### src/rtl/multi_nozzle_filler.sv
// Batch bottle filler: conveyor indexes NOZZLES bottles, fills each to a pulse target, then moves the batch out.
// Outputs decode from registered state in the same cycle. Valve gating uses registered counts. No backpressure: inputs are sampled every clk.
module multi_nozzle_filler #(
   parameter int NOZZLES       = 4,
   parameter int TARGET_W      = 8,
   parameter int ALIGN_CYCLES  = 5,
   parameter int SETTLE_CYCLES = 4,
   parameter int FILL_TIMEOUT  = 255,
   parameter int MOVE_TIMEOUT  = 64,
   parameter int CNT_W         = 16
) (
   input  logic                clk,
   input  logic                reset_n,
   input  logic                start,
   input  logic [NOZZLES-1:0]  bottle_sensor,
   input  logic [NOZZLES-1:0]  flow_pulse,
   input  logic [TARGET_W-1:0] fill_target,
   input  logic                exit_sensor,
   input  logic                jam_sensor,
   input  logic                estop,
   input  logic                fault_ack,
   output logic                conveyor_on,
   output logic [NOZZLES-1:0]  valve_open,
   output logic                alarm,
   output logic [1:0]          fault_code,
   output logic                busy,
   output logic [CNT_W-1:0]    bottle_count
);

   localparam int T_A    = (ALIGN_CYCLES > SETTLE_CYCLES) ? ALIGN_CYCLES : SETTLE_CYCLES;
   localparam int T_B    = (FILL_TIMEOUT > MOVE_TIMEOUT) ? FILL_TIMEOUT : MOVE_TIMEOUT;
   localparam int T_MAX  = (T_A > T_B) ? T_A : T_B;
   localparam int TMR_W  = $clog2(T_MAX + 1);
   localparam int SUM_W  = CNT_W + 5;

   localparam logic [1:0] FC_NONE  = 2'b00;
   localparam logic [1:0] FC_JAM   = 2'b01;
   localparam logic [1:0] FC_ESTOP = 2'b10;
   localparam logic [1:0] FC_FILL  = 2'b11;

   typedef enum logic [2:0] {
      S_IDLE,
      S_RUN,
      S_ALIGN,
      S_FILL,
      S_SETTLE,
      S_MOVE_OUT,
      S_FAULT
   } state_t;

   state_t                            state_q, state_d;
   logic [TMR_W-1:0]                  tmr_q, tmr_d;
   logic [NOZZLES-1:0]                mask_q, mask_d;
   logic [TARGET_W-1:0]               tgt_q, tgt_d;
   logic [NOZZLES-1:0][TARGET_W-1:0]  cnt_q, cnt_d;
   logic [1:0]                        fault_code_q, fault_code_d;
   logic [CNT_W-1:0]                  count_q, count_d;

   logic [NOZZLES-1:0]                valve_vec;
   logic                              pending;
   logic [3:0]                        pop;
   logic [SUM_W-1:0]                  sum;

   // A valve stays open only while its nozzle is still below target.
   always_comb begin
      valve_vec = '0;
      pop       = '0;
      for (int i = 0; i < NOZZLES; i++) begin
         valve_vec[i] = (state_q == S_FILL) && mask_q[i] && (cnt_q[i] < tgt_q);
         pop          = pop + 4'(mask_q[i]);
      end
      pending = |valve_vec;
      sum     = SUM_W'(count_q) + SUM_W'(pop);
   end

   always_comb begin
      state_d      = state_q;
      mask_d       = mask_q;
      tgt_d        = tgt_q;
      cnt_d        = cnt_q;
      fault_code_d = fault_code_q;
      count_d      = count_q;

      if (state_q == S_FILL) begin
         for (int i = 0; i < NOZZLES; i++) begin
            if (valve_vec[i] && flow_pulse[i] && (cnt_q[i] != {TARGET_W{1'b1}}))
               cnt_d[i] = cnt_q[i] + TARGET_W'(1);
         end
      end

      case (state_q)
         S_IDLE: begin
            if (start && !estop)
               state_d = S_RUN;
         end
         S_RUN: begin
            if (&bottle_sensor)
               state_d = S_ALIGN;
            else if (!start)
               state_d = S_IDLE;
         end
         S_ALIGN: begin
            if (tmr_q == TMR_W'(ALIGN_CYCLES - 1)) begin
               mask_d  = bottle_sensor;
               tgt_d   = fill_target;
               cnt_d   = '0;
               state_d = S_FILL;
            end
         end
         S_FILL: begin
            if (!pending)
               state_d = S_SETTLE;
            else if (tmr_q == TMR_W'(FILL_TIMEOUT - 1)) begin
               state_d      = S_FAULT;
               fault_code_d = FC_FILL;
            end
         end
         S_SETTLE: begin
            if (tmr_q == TMR_W'(SETTLE_CYCLES - 1))
               state_d = S_MOVE_OUT;
         end
         S_MOVE_OUT: begin
            if (exit_sensor) begin
               if (sum > SUM_W'({CNT_W{1'b1}}))
                  count_d = '1;
               else
                  count_d = sum[CNT_W-1:0];
               state_d = start ? S_RUN : S_IDLE;
            end else if (tmr_q == TMR_W'(MOVE_TIMEOUT - 1)) begin
               state_d      = S_FAULT;
               fault_code_d = FC_JAM;
            end
         end
         S_FAULT: begin
            if (fault_ack && !estop && !jam_sensor) begin
               state_d      = S_IDLE;
               fault_code_d = FC_NONE;
            end
         end
         default: state_d = S_IDLE;
      endcase

      // Hard faults override whatever the state logic chose, including a batch completion.
      if (state_q != S_FAULT) begin
         if (estop) begin
            state_d      = S_FAULT;
            fault_code_d = FC_ESTOP;
            count_d      = count_q;
         end else if (jam_sensor) begin
            state_d      = S_FAULT;
            fault_code_d = FC_JAM;
            count_d      = count_q;
         end
      end

      if (state_d != state_q)
         tmr_d = '0;
      else if (tmr_q != {TMR_W{1'b1}})
         tmr_d = tmr_q + TMR_W'(1);
      else
         tmr_d = tmr_q;
   end

   always_ff @(posedge clk or negedge reset_n) begin
      if (!reset_n) begin
         state_q      <= S_IDLE;
         tmr_q        <= '0;
         mask_q       <= '0;
         tgt_q        <= '0;
         cnt_q        <= '0;
         fault_code_q <= FC_NONE;
         count_q      <= '0;
      end else begin
         state_q      <= state_d;
         tmr_q        <= tmr_d;
         mask_q       <= mask_d;
         tgt_q        <= tgt_d;
         cnt_q        <= cnt_d;
         fault_code_q <= fault_code_d;
         count_q      <= count_d;
      end
   end

   assign conveyor_on  = (state_q == S_RUN) || (state_q == S_MOVE_OUT);
   assign valve_open   = valve_vec;
   assign alarm        = (state_q == S_FAULT);
   assign busy         = (state_q != S_IDLE) && (state_q != S_FAULT);
   assign fault_code   = fault_code_q;
   assign bottle_count = count_q;

endmodule

### config.mk
export PLATFORM = asap7
export DESIGN_NAME = multi_nozzle_filler
export DESIGN_NICKNAME = d
export VERILOG_FILES = /design/src/rtl/multi_nozzle_filler.sv
export SDC_FILE = /design/constraint.sdc
export NUM_CORES = 1
export LEC_CHECK = 0
export ABC_AREA = 1
export BUFFER_PORTS_ARGS = -buffer_cell BUFx2_ASAP7_75t_R
export CAP_MARGIN = 20
export CORE_MARGIN = 2.5
export CORE_UTILIZATION = 55
export CORNER = BC
export DETAILED_ROUTE_END_ITERATION = 8
export GPL_ROUTABILITY_DRIVEN = 0
export PLACE_DENSITY = 0.76
export SLEW_MARGIN = 20
export SYNTH_ARGS = -nofsm -noshare
export SYNTH_HDL_FRONTEND = slang
export SYNTH_SLANG_ARGS = --single-unit
### constraint.sdc
# times in ps, capacitances in fF
create_clock -name clk -period 380 [get_ports clk]
set_input_delay 76 -clock clk [delete_from_list [all_inputs] [get_ports clk]]
set_output_delay 76 -clock clk [all_outputs]
set_load 2 [all_outputs]
==> metrics, run 1 <==
GR Overflow Total=0; Area Growth Syn to Fin=10.5%; Setup CP Type=flop to primary output; Worst Hold Class=input port to asynchronous set/reset pin; outcome=finished clean; skew final=3.72 ps; Post-CTS Setup Bufs=0; Critical Path Start Type=flop; register bit total from synthesis=73; # rows=44; fmax=3100 MHz; final wirelength=1550 um; Die Width=17.3 um; Fin. Hold Viols=0; post-layout power=840 uW; Netlist cell types=37; largest net degree at the start of global routing=74; CP endpoint kind=primary output; Critical-path top delay cell=DFFASRHQNx1; sum of negative setup slack=0 ps; Required @ worst endpoint=304 ps; Skew-Pair Late Insertion Delay=48 ps; post-synth top area share=0.334; Final Cycle Share=0.848; top-count cell post-synth=INVx1; antenna-violating nets left=0; # DRC=0; Max FO, Critical Path=8; syn_area_per_cell=0.128 sq um; max-cap violation count=0; Peak VDD IR=3.82 mV; main area contributors after synthesis=DFFASRHQNx1, NAND2x1, NOR2x1, XOR2x2, INVx1; I/O pins=48; Worst path max stage delay=79 ps; Worst-Margin Slew=119 ps; Core ar.=145 sq um; CTS root buf=BUFx4; CTS tree=done; die height=17.3 um; Bufs and invs on worst path=3; DRT iter0 DRCs=92; CP delay by family, top=flip-flops; final net count=784; Seq/Total Area, Yosys=0.334; Pins Over Slew Limit=0; P_leak=51.0 nW; vias per cell=6.55; initial core utilization=0.571; length of the first detailed-routing pass in iterations=3; GRT Util Overall=0.0636; Syn. warnings=1; vias in the first global route=5115; Synth async-reset ratio=1.00; CP cell instances=INVx3 > OAI21x1 > NOR2x1 > NAND2x1 > NOR2x1 > INVx1 > NOR2x2 > BUFx2; layout cell share with drive strength beyond 1=0.217; # setup viols final=0; diode count=0; Port Buf Inserts=47; RSZ-0062 raised after global routing=no; first-pass GRT wire length=2500 um; min cycle time layout=322 ps; most instantiated cells after synthesis=INVx1, NAND2x1, NOR2x1; ys flop type=DFFASRHQNx1; die area=298 sq um; clk buf depth=2; power density cells=9180 mW/mm^2; Data arrival, critical path=246 ps; Reg clk slew, reported paths=18 ps; Slew HR=0.628; H-tree depth=3; via count=5562; DPL Wire Length=1230 um; FF-to-FF setup slack=70 ps; Post-Synthesis Cells=647; WL per Instance=1.82 um; CTS Hold Buffers Added=0; CP dominant cell by count=NOR2x1; CTS buffer count=9; synthesized area=82.9 sq um; # clock sinks=73; area leader, netlist=DFFASRHQNx1; Resized cells post-CTS=0
[registers in the layout (all words and copies together), names as in the netlist]
name and flops:
fault_code 2, bottle_count 16, tmr_q 8, mask_q 4, state_q 3, tgt_q 8, cnt_q 32
[metrics by stage]
step	cells	hold WS (ps)	setup slack, ps	util	cell area [sq um]
floorplan	719	45.9	88.7	-	86.0
global placement	835	47.2	80.4	0.621	90.0
detailed placement	835	47.9	73.1	0.621	90.0
CTS	849	44.6	55.6	0.631	91.5
global route	849	43.4	45.2	0.631	91.5
finish	849	41.1	57.9	0.631	91.5
[layer usage]
metal / wire length [um] / global-route usage / vias up
M6: 0 / 0 / 0
M5: 31 / 0.0151 / 0
M4: 153 / 0.0218 / 39
M7: 0 / 0 / -
M1: - / - / 2185
M2: 576 / 0.140 / 3067
M3: 783 / 0.131 / 271
[kinds of logic (layout without fill, tap and decap cells)]
group | count (synthesis) | after routing | synth area share
and+or+nand+nor | 291 | 291 | 0.345
buffers and inverters | 126 | 168 | 0.0852
AOI/OAI and AO/OA | 109 | 109 | 0.142
xor gates and xnor gates | 44 | 44 | 0.0862
DFF | 73 | 73 | 0.334
other | 1 | 73 | 0.000528
adders and majority gates | 3 | 3 | 0.00739
[cell usage in the layout, fill, tap and decap left out, drive strengths merged, types with 9 or more instances in the layout]
master and instances:
AND2 11, AND3 48, AND4 11, AO21 30, AOI21 27, BUF 62
DFFASRHQN 73, INV 106, NAND2 95, NOR2 99, NOR3 9, OA21 15
OAI21 31, TIEHI 73, XNOR2 14, XOR2 30
[final cells by class]
class / instances / area, sq um
Tie cell: 73 / 3.19
Clock buffer: 12 / 1.34
Sequential cell: 73 / 27.7
Inverter: 104 / 4.74
Timing Repair Buffer: 50 / 3.75
Tap cell: 88 / 2.57
Clock inverter: 2 / 0.175
Fill cell: 779 / 53.5
Multi-Input combinational cell: 447 / 48.1
[final timing paths]
| path | from | endpoint | cells after the start |
|---|---|---|---|
| setup / recovery | tgt_q[7] | valve_open[1] | 8 |
| hold / removal | reset_n | cnt_q[2] | 2 |
| setup reg to reg | mask_q[0] | bottle_count[11] | 8 |
| hold reg to reg | bottle_count[11] | bottle_count[11] | 2 |
| max in group asynchronous | reset_n | tmr_q[5] | 2 |
| min in group clk | bottle_count[11] | bottle_count[11] | 2 |
[power by group]
part,switching (mW),internal (mW),total (mW)
Combinational,0.215,0.150,0.365
Sequential,0.0529,0.234,0.287
Clock,0.102,0.0868,0.188
(Power assumes the default switching activity.)
==> run 2, diff against run 1 <==
--- a/config.mk
+++ b/config.mk
@@ -13,7 +13,7 @@
 export CORNER = BC
 export DETAILED_ROUTE_END_ITERATION = 8
 export GPL_ROUTABILITY_DRIVEN = 0
-export PLACE_DENSITY = 0.76
+export PLACE_DENSITY = 0.79
 export SLEW_MARGIN = 20
 export SYNTH_ARGS = -nofsm -noshare
 export SYNTH_HDL_FRONTEND = slang
==> constraint.sdc (replaced) <==
# times in ps, capacitances in fF
create_clock -name clk -period 270 [get_ports clk]
set_input_delay 54 -clock clk [delete_from_list [all_inputs] [get_ports clk]]
set_output_delay 54 -clock clk [all_outputs]
set_load 2 [all_outputs]
==> metrics, run 2 (synthesized netlist as in run 1, its figures left out) <==
max-cap violation count=0; final net count=855; Peak VDD IR=5.29 mV; GR Overflow Total=0; # rows=44; commonest cells after routing, fill and taps aside=INVx1, NOR2x1, NAND2x1; register area=27.7 sq um; largest net degree at the start of global routing=52; CTS buffer count=9; Fin. Hold Viols=0; RSZ-0062 raised after global routing=yes; worst hold slack=12.9 ps; length of the first detailed-routing pass in iterations=4; # DRC=0; Slew HR=0.726; layout cell share with drive strength beyond 1=0.302; H-tree depth=3; CTS root buf=BUFx4; Area Growth Syn to Fin=20.3%; Pins Over Slew Limit=0; fmax=3550 MHz; I/O pins=48; vias per cell=6.47; FF-to-FF setup slack=-12 ps; outcome=finished, violations left; CTS tree=done; antenna-violating nets left=0; max reg flops=32; Multi-input gate area=49.2 sq um; Top reg by flops=cnt_q; Die Width=17.3 um; Final Cycle Share=1.04; Setup CP Type=flop to flop; most common cell after layout, fill and taps aside=INVx1; Skew-Pair Late Insertion Delay=49 ps; final wirelength=1650 um; P_leak=62.2 nW; failing checks=negative setup slack; Reg clk slew, reported paths=20 ps; Critical Path Start Type=flop; Core ar.=145 sq um; Data arrival, critical path=317 ps; final core occ=0.687; Final Instance Area=99.7 sq um; min cycle time layout=282 ps; vias in the first global route=5707; skew final=3.85 ps; die area=298 sq um; clk buf depth=2; Port Buf Inserts=47; DPL Wire Length=1290 um; Required @ worst endpoint=306 ps; CP endpoint kind=flop; Area after DPL=93.7 sq um; initial core utilization=0.571; die height=17.3 um; WL per Instance=1.79 um; power density cells=12900 mW/mm^2; fillers=730; setup ws final=-11.7 ps; diode count=0; GRT Util Overall=0.0674; first-pass GRT wire length=2660 um; Worst-Margin Slew=87.7 ps; # setup viols final=14; Worst Hold Class=input port to asynchronous set/reset pin; # clock sinks=73; DRT iter0 DRCs=161; Max FO, Critical Path=5; via count=5963
run 2: changes by cell type in the layout (fill, tap and decap cells not counted), moves of 2 or more:
cell,change
BUFx2,-5
BUFx3,+63
BUFx6f,+11
BUFx8,-2
INVx1,-3
INVx2,+3
INVx4,+2
NAND2x1,-6
NAND2x2,+7
NOR2x1,-2
NOR2x2,+2
run 2: path summary, 6_finish.rpt:
path,startpoint,endpoint,cells past startpoint
worst max register to register,bottle_count[0],bottle_count[12],8
max in group asynchronous,reset_n,cnt_q[26],2
worst min-delay path,reset_n,bottle_count[9],1
worst min register to register,bottle_count[15],bottle_count[15],2
min in group clk,fill_target[4],tgt_q[4],3
worst max-delay path,bottle_count[0],bottle_count[12],8
run 2: area by class of cell:
class	instances	share of cell area
tap	88	0.0257
clock inverter	6	0.00497
sequential	73	0.278
timing repair buffer	120	0.106
multi-input combinational	448	0.493
inverter	104	0.0484
clock buffer	10	0.0116
tie	73	0.0320
run 2: power by group:
part	switching (mW)	leakage [nW]	internal, mW	total (mW)
combinational	0.357	53.1	0.274	0.631
clock	0.164	1.27	0.118	0.282
sequential	0.0448	7.82	0.328	0.373
total	0.566	62.2	0.720	1.29
run 2: stage by stage:
stage	instances	worst slack [ps]	setup TNS, ps	total power, mW
after CTS	901	-11.0	-125	1.25
after detailed placement	873	-14.1	-137	0.955
final	922	-11.7	-76.8	1.29
after floorplan	719	-9.88	-99.6	0.899
after global routing	922	-18.9	-226	1.33
after global placement	873	-7.70	-65.2	0.946
run 2: critical path, cell delays in order (launching register included):
cell	delay, ps
DFFASRHQNx1	51
FAx1	44
FAx1	28
FAx1	26
AND4x1	29
AND3x4	22
AND5x2	34
XOR2x2	25
NAND2x1	9
run 2: timing repair:
item	in CTS	in global routing
hold buffers	0	0
pin swaps	17	21
gates cloned	1	0
gates resized for setup	10	18
endpoints found under the setup margin	18	37
setup buffers	11	21
run 2: metal layers:
layer	share of wire	up-vias	routed length, um	global-route usage
M7	0	-	0	0
M5	0.035	0	58	0.0227
M3	0.53	325	875	0.146
M6	0	0	0	0
M1	-	2327	-	-
M2	0.35	3259	571	0.140
M4	0.087	52	143	0.0159
==> run 3, diff against run 2 <==
--- a/config.mk
+++ b/config.mk
@@ -5,15 +5,15 @@
 export SDC_FILE = /design/constraint.sdc
 export NUM_CORES = 1
 export LEC_CHECK = 0
-export ABC_AREA = 1
+export ABC_AREA = 0
 export BUFFER_PORTS_ARGS = -buffer_cell BUFx2_ASAP7_75t_R
 export CAP_MARGIN = 20
 export CORE_MARGIN = 2.5
-export CORE_UTILIZATION = 55
+export CORE_UTILIZATION = 54
 export CORNER = BC
 export DETAILED_ROUTE_END_ITERATION = 8
 export GPL_ROUTABILITY_DRIVEN = 0
-export PLACE_DENSITY = 0.79
+export PLACE_DENSITY = 0.78
 export SLEW_MARGIN = 20
 export SYNTH_ARGS = -nofsm -noshare
 export SYNTH_HDL_FRONTEND = slang
==> metrics, run 3 <==
Synth async-reset ratio=1.00; Required @ worst endpoint=305 ps; fmax=3250 MHz; CP endpoint kind=flop; largest net degree at the start of global routing=36; diode count=0; vias per cell=6.71; sum of negative setup slack=-978 ps; CTS buffer count=9; Setup CP Type=flop to flop; clk buf depth=2; # setup viols final=43; final core occ=0.724; via count=4949; layout cell share with drive strength beyond 1=0.388; internal power=799 uW; Reg clk slew, reported paths=19 ps; Fin. Hold Viols=0; die height=16.0 um; Crit Reg-Reg Startpoint=bottle_count[0]; setup ws final=-38.2 ps; GR Overflow Total=0; FF-to-FF setup slack=-38 ps; length of the first detailed-routing pass in iterations=4; CTS root buf=BUFx4; switch share=0.364; RSZ-0062 raised after global routing=yes; area leader, netlist=DFFASRHQNx1; Pins Over Slew Limit=0; Critical-path top delay cell=DFFASRHQNx1; Sequential Power Share=0.329; CTS tree=done; die area=255 sq um; DPL Wire Length=1060 um; Top reg by flops=cnt_q; outcome=finished, violations left; P_leak=51.9 nW; Core ar.=115 sq um; I/O pins=48; M2 WL=495 um; initial core utilization=0.566; Final Cycle Share=1.14; Area Growth Syn to Fin=27.9%; Worst Hold Class=input port to asynchronous set/reset pin; Skew-Pair Late Insertion Delay=48 ps; failing checks=negative setup slack; WL per Instance=1.86 um; max reg flops=32; # rows=39; main area contributors after synthesis=DFFASRHQNx1, INVx1, XNOR2x2, AND3x1, AO21x1; H-tree depth=3; synthesized area=65.0 sq um; top routing layer used=M5; pre-CTS WS=-46.6 ps; Logic pwr share=0.435; Critical Path Start Type=flop; Reg2Reg Capture Point=bottle_count[6]; Worst path max stage delay=51 ps; Port Buf Inserts=47; syn_area_per_cell=0.143 sq um; Clock Power Share=0.235; power density cells=15100 mW/mm^2; commonest cells after routing, fill and taps aside=DFFASRHQNx1, TIEHIx1, BUFx3; ys flop type=DFFASRHQNx1; switching power of the nets=458 uW; top-count cell post-synth=DFFASRHQNx1; depth of the worst register-to-register path=9; # clock sinks=73; Slew HR=0.809; most instantiated cells after synthesis=DFFASRHQNx1, INVx1, AND3x1; vias in the first global route=4594; Max FO, Critical Path=6; M4 wire len=145 um; M3 routed WL=699 um; antenna-violating nets left=0; final wirelength=1370 um; min cycle time layout=308 ps; Seq/Total Area, Yosys=0.425; final net count=681; Data arrival, critical path=343 ps; Post-Synthesis Cells=454; # DRC=0; GRT Util Overall=0.0639; register bit total from synthesis=73; first-pass GRT wire length=2220 um; Peak VDD IR=5.84 mV; max-cap violation count=0; post-synth top area share=0.425; Syn. warnings=1; worst hold slack=9.78 ps; skew final=3.54 ps; CP dominant cell by count=FAx1; DRT iter0 DRCs=160; CP cell instances=FAx1 > FAx1 > FAx1 > NAND3x1 > OR5x1 > OR4x1 > OR3x2 > NOR2x2 > OR2x2; Netlist cell types=45; Die Width=16.0 um; Worst-Margin Slew=61.2 ps
[run 3: cell count changes in the layout (fill, tap and decap cells not counted), moves of 10 or more]
cell	delta
XOR2x2	-24
NAND2x1	-62
OA211x2	+12
AND4x1	-10
NOR2x2	-13
NOR2x1	-66
AOI21x1	-18
AND3x1	-17
INVx1	-28
OAI21x1	-13
OR3x1	+23
AND2x2	+12
NAND2x2	-16
[run 3: worst max path at each step]
stage                       end            start
2_1_floorplan  bottle_count[11]        mask_q[0]
3_5_place_dp    bottle_count[2]  bottle_count[0]
6_report        bottle_count[6]  bottle_count[0]
5_1_grt         bottle_count[6]  bottle_count[0]
3_3_place_gp    bottle_count[2]  bottle_count[0]
4_1_cts         bottle_count[1]        mask_q[0]
[run 3: critical path: cells and delay by family (launching register included)]
kind / cells / cell delay (ps)
and+or+nand+nor: 6 / 146
adders and majority gates: 3 / 97
DFF: 1 / 51
[run 3: cells by family (layout without fill, tap and decap cells)]
kind of cell             after synthesis  count (layout)  synth area share
AO/OA/AOI/OAI                        105             105             0.185
XOR/XNOR                              29              29            0.0735
adder cells (fa/ha/maj)                3               3           0.00941
buffers and inverters                 83             216            0.0697
flip-flops                            73              73             0.425
other                                  1              73          0.000672
AND/OR/NAND/NOR                      160             161             0.236
[run 3: final cells by class]
cell class | instances | area [sq um]
tie | 73 | 3.19
clock buffer | 12 | 1.50
multi-input combinational | 298 | 33.4
fill | 604 | 31.7
tap | 78 | 2.27
sequential | 73 | 27.7
clock inverter | 4 | 0.292
inverter | 70 | 3.21
timing repair buffer | 130 | 11.6
[run 3: power groups by stage]
stage / sequential, mW / combinational [mW] / clock, mW
final: 0.414 / 0.547 / 0.296
after floorplan: 0.434 / 0.391 / 0
after global placement: 0.424 / 0.536 / 0
after global routing: 0.417 / 0.571 / 0.309
after CTS: 0.414 / 0.546 / 0.296
after detailed placement: 0.425 / 0.540 / 0
[run 3: layer usage]
| layer | vias up | global-route usage |
|---|---|---|
| M7 | - | 0 |
| M6 | 0 | 0 |
| M5 | 0 | 0.0127 |
| M4 | 41 | 0.0222 |
| M3 | 292 | 0.132 |
| M2 | 2735 | 0.142 |
| M1 | 1881 | - |
[run 3: metrics by stage]
stage          total power [mW]  cell area [sq um]  cells
6_report                   1.26               83.2    738
5_1_grt                    1.30               83.2    738
4_1_cts                    1.26               82.7    735
3_5_place_dp              0.965               79.5    714
3_3_place_gp              0.960               79.5    714
2_1_floorplan             0.826               68.2    526
[run 3: repair_timing]
item,CTS,global route
pin swaps,38,18
gates resized for setup,22,7
setup buffers,5,5
gates cloned,1,0
hold buffers,0,0
setup endpoints to repair,42,49
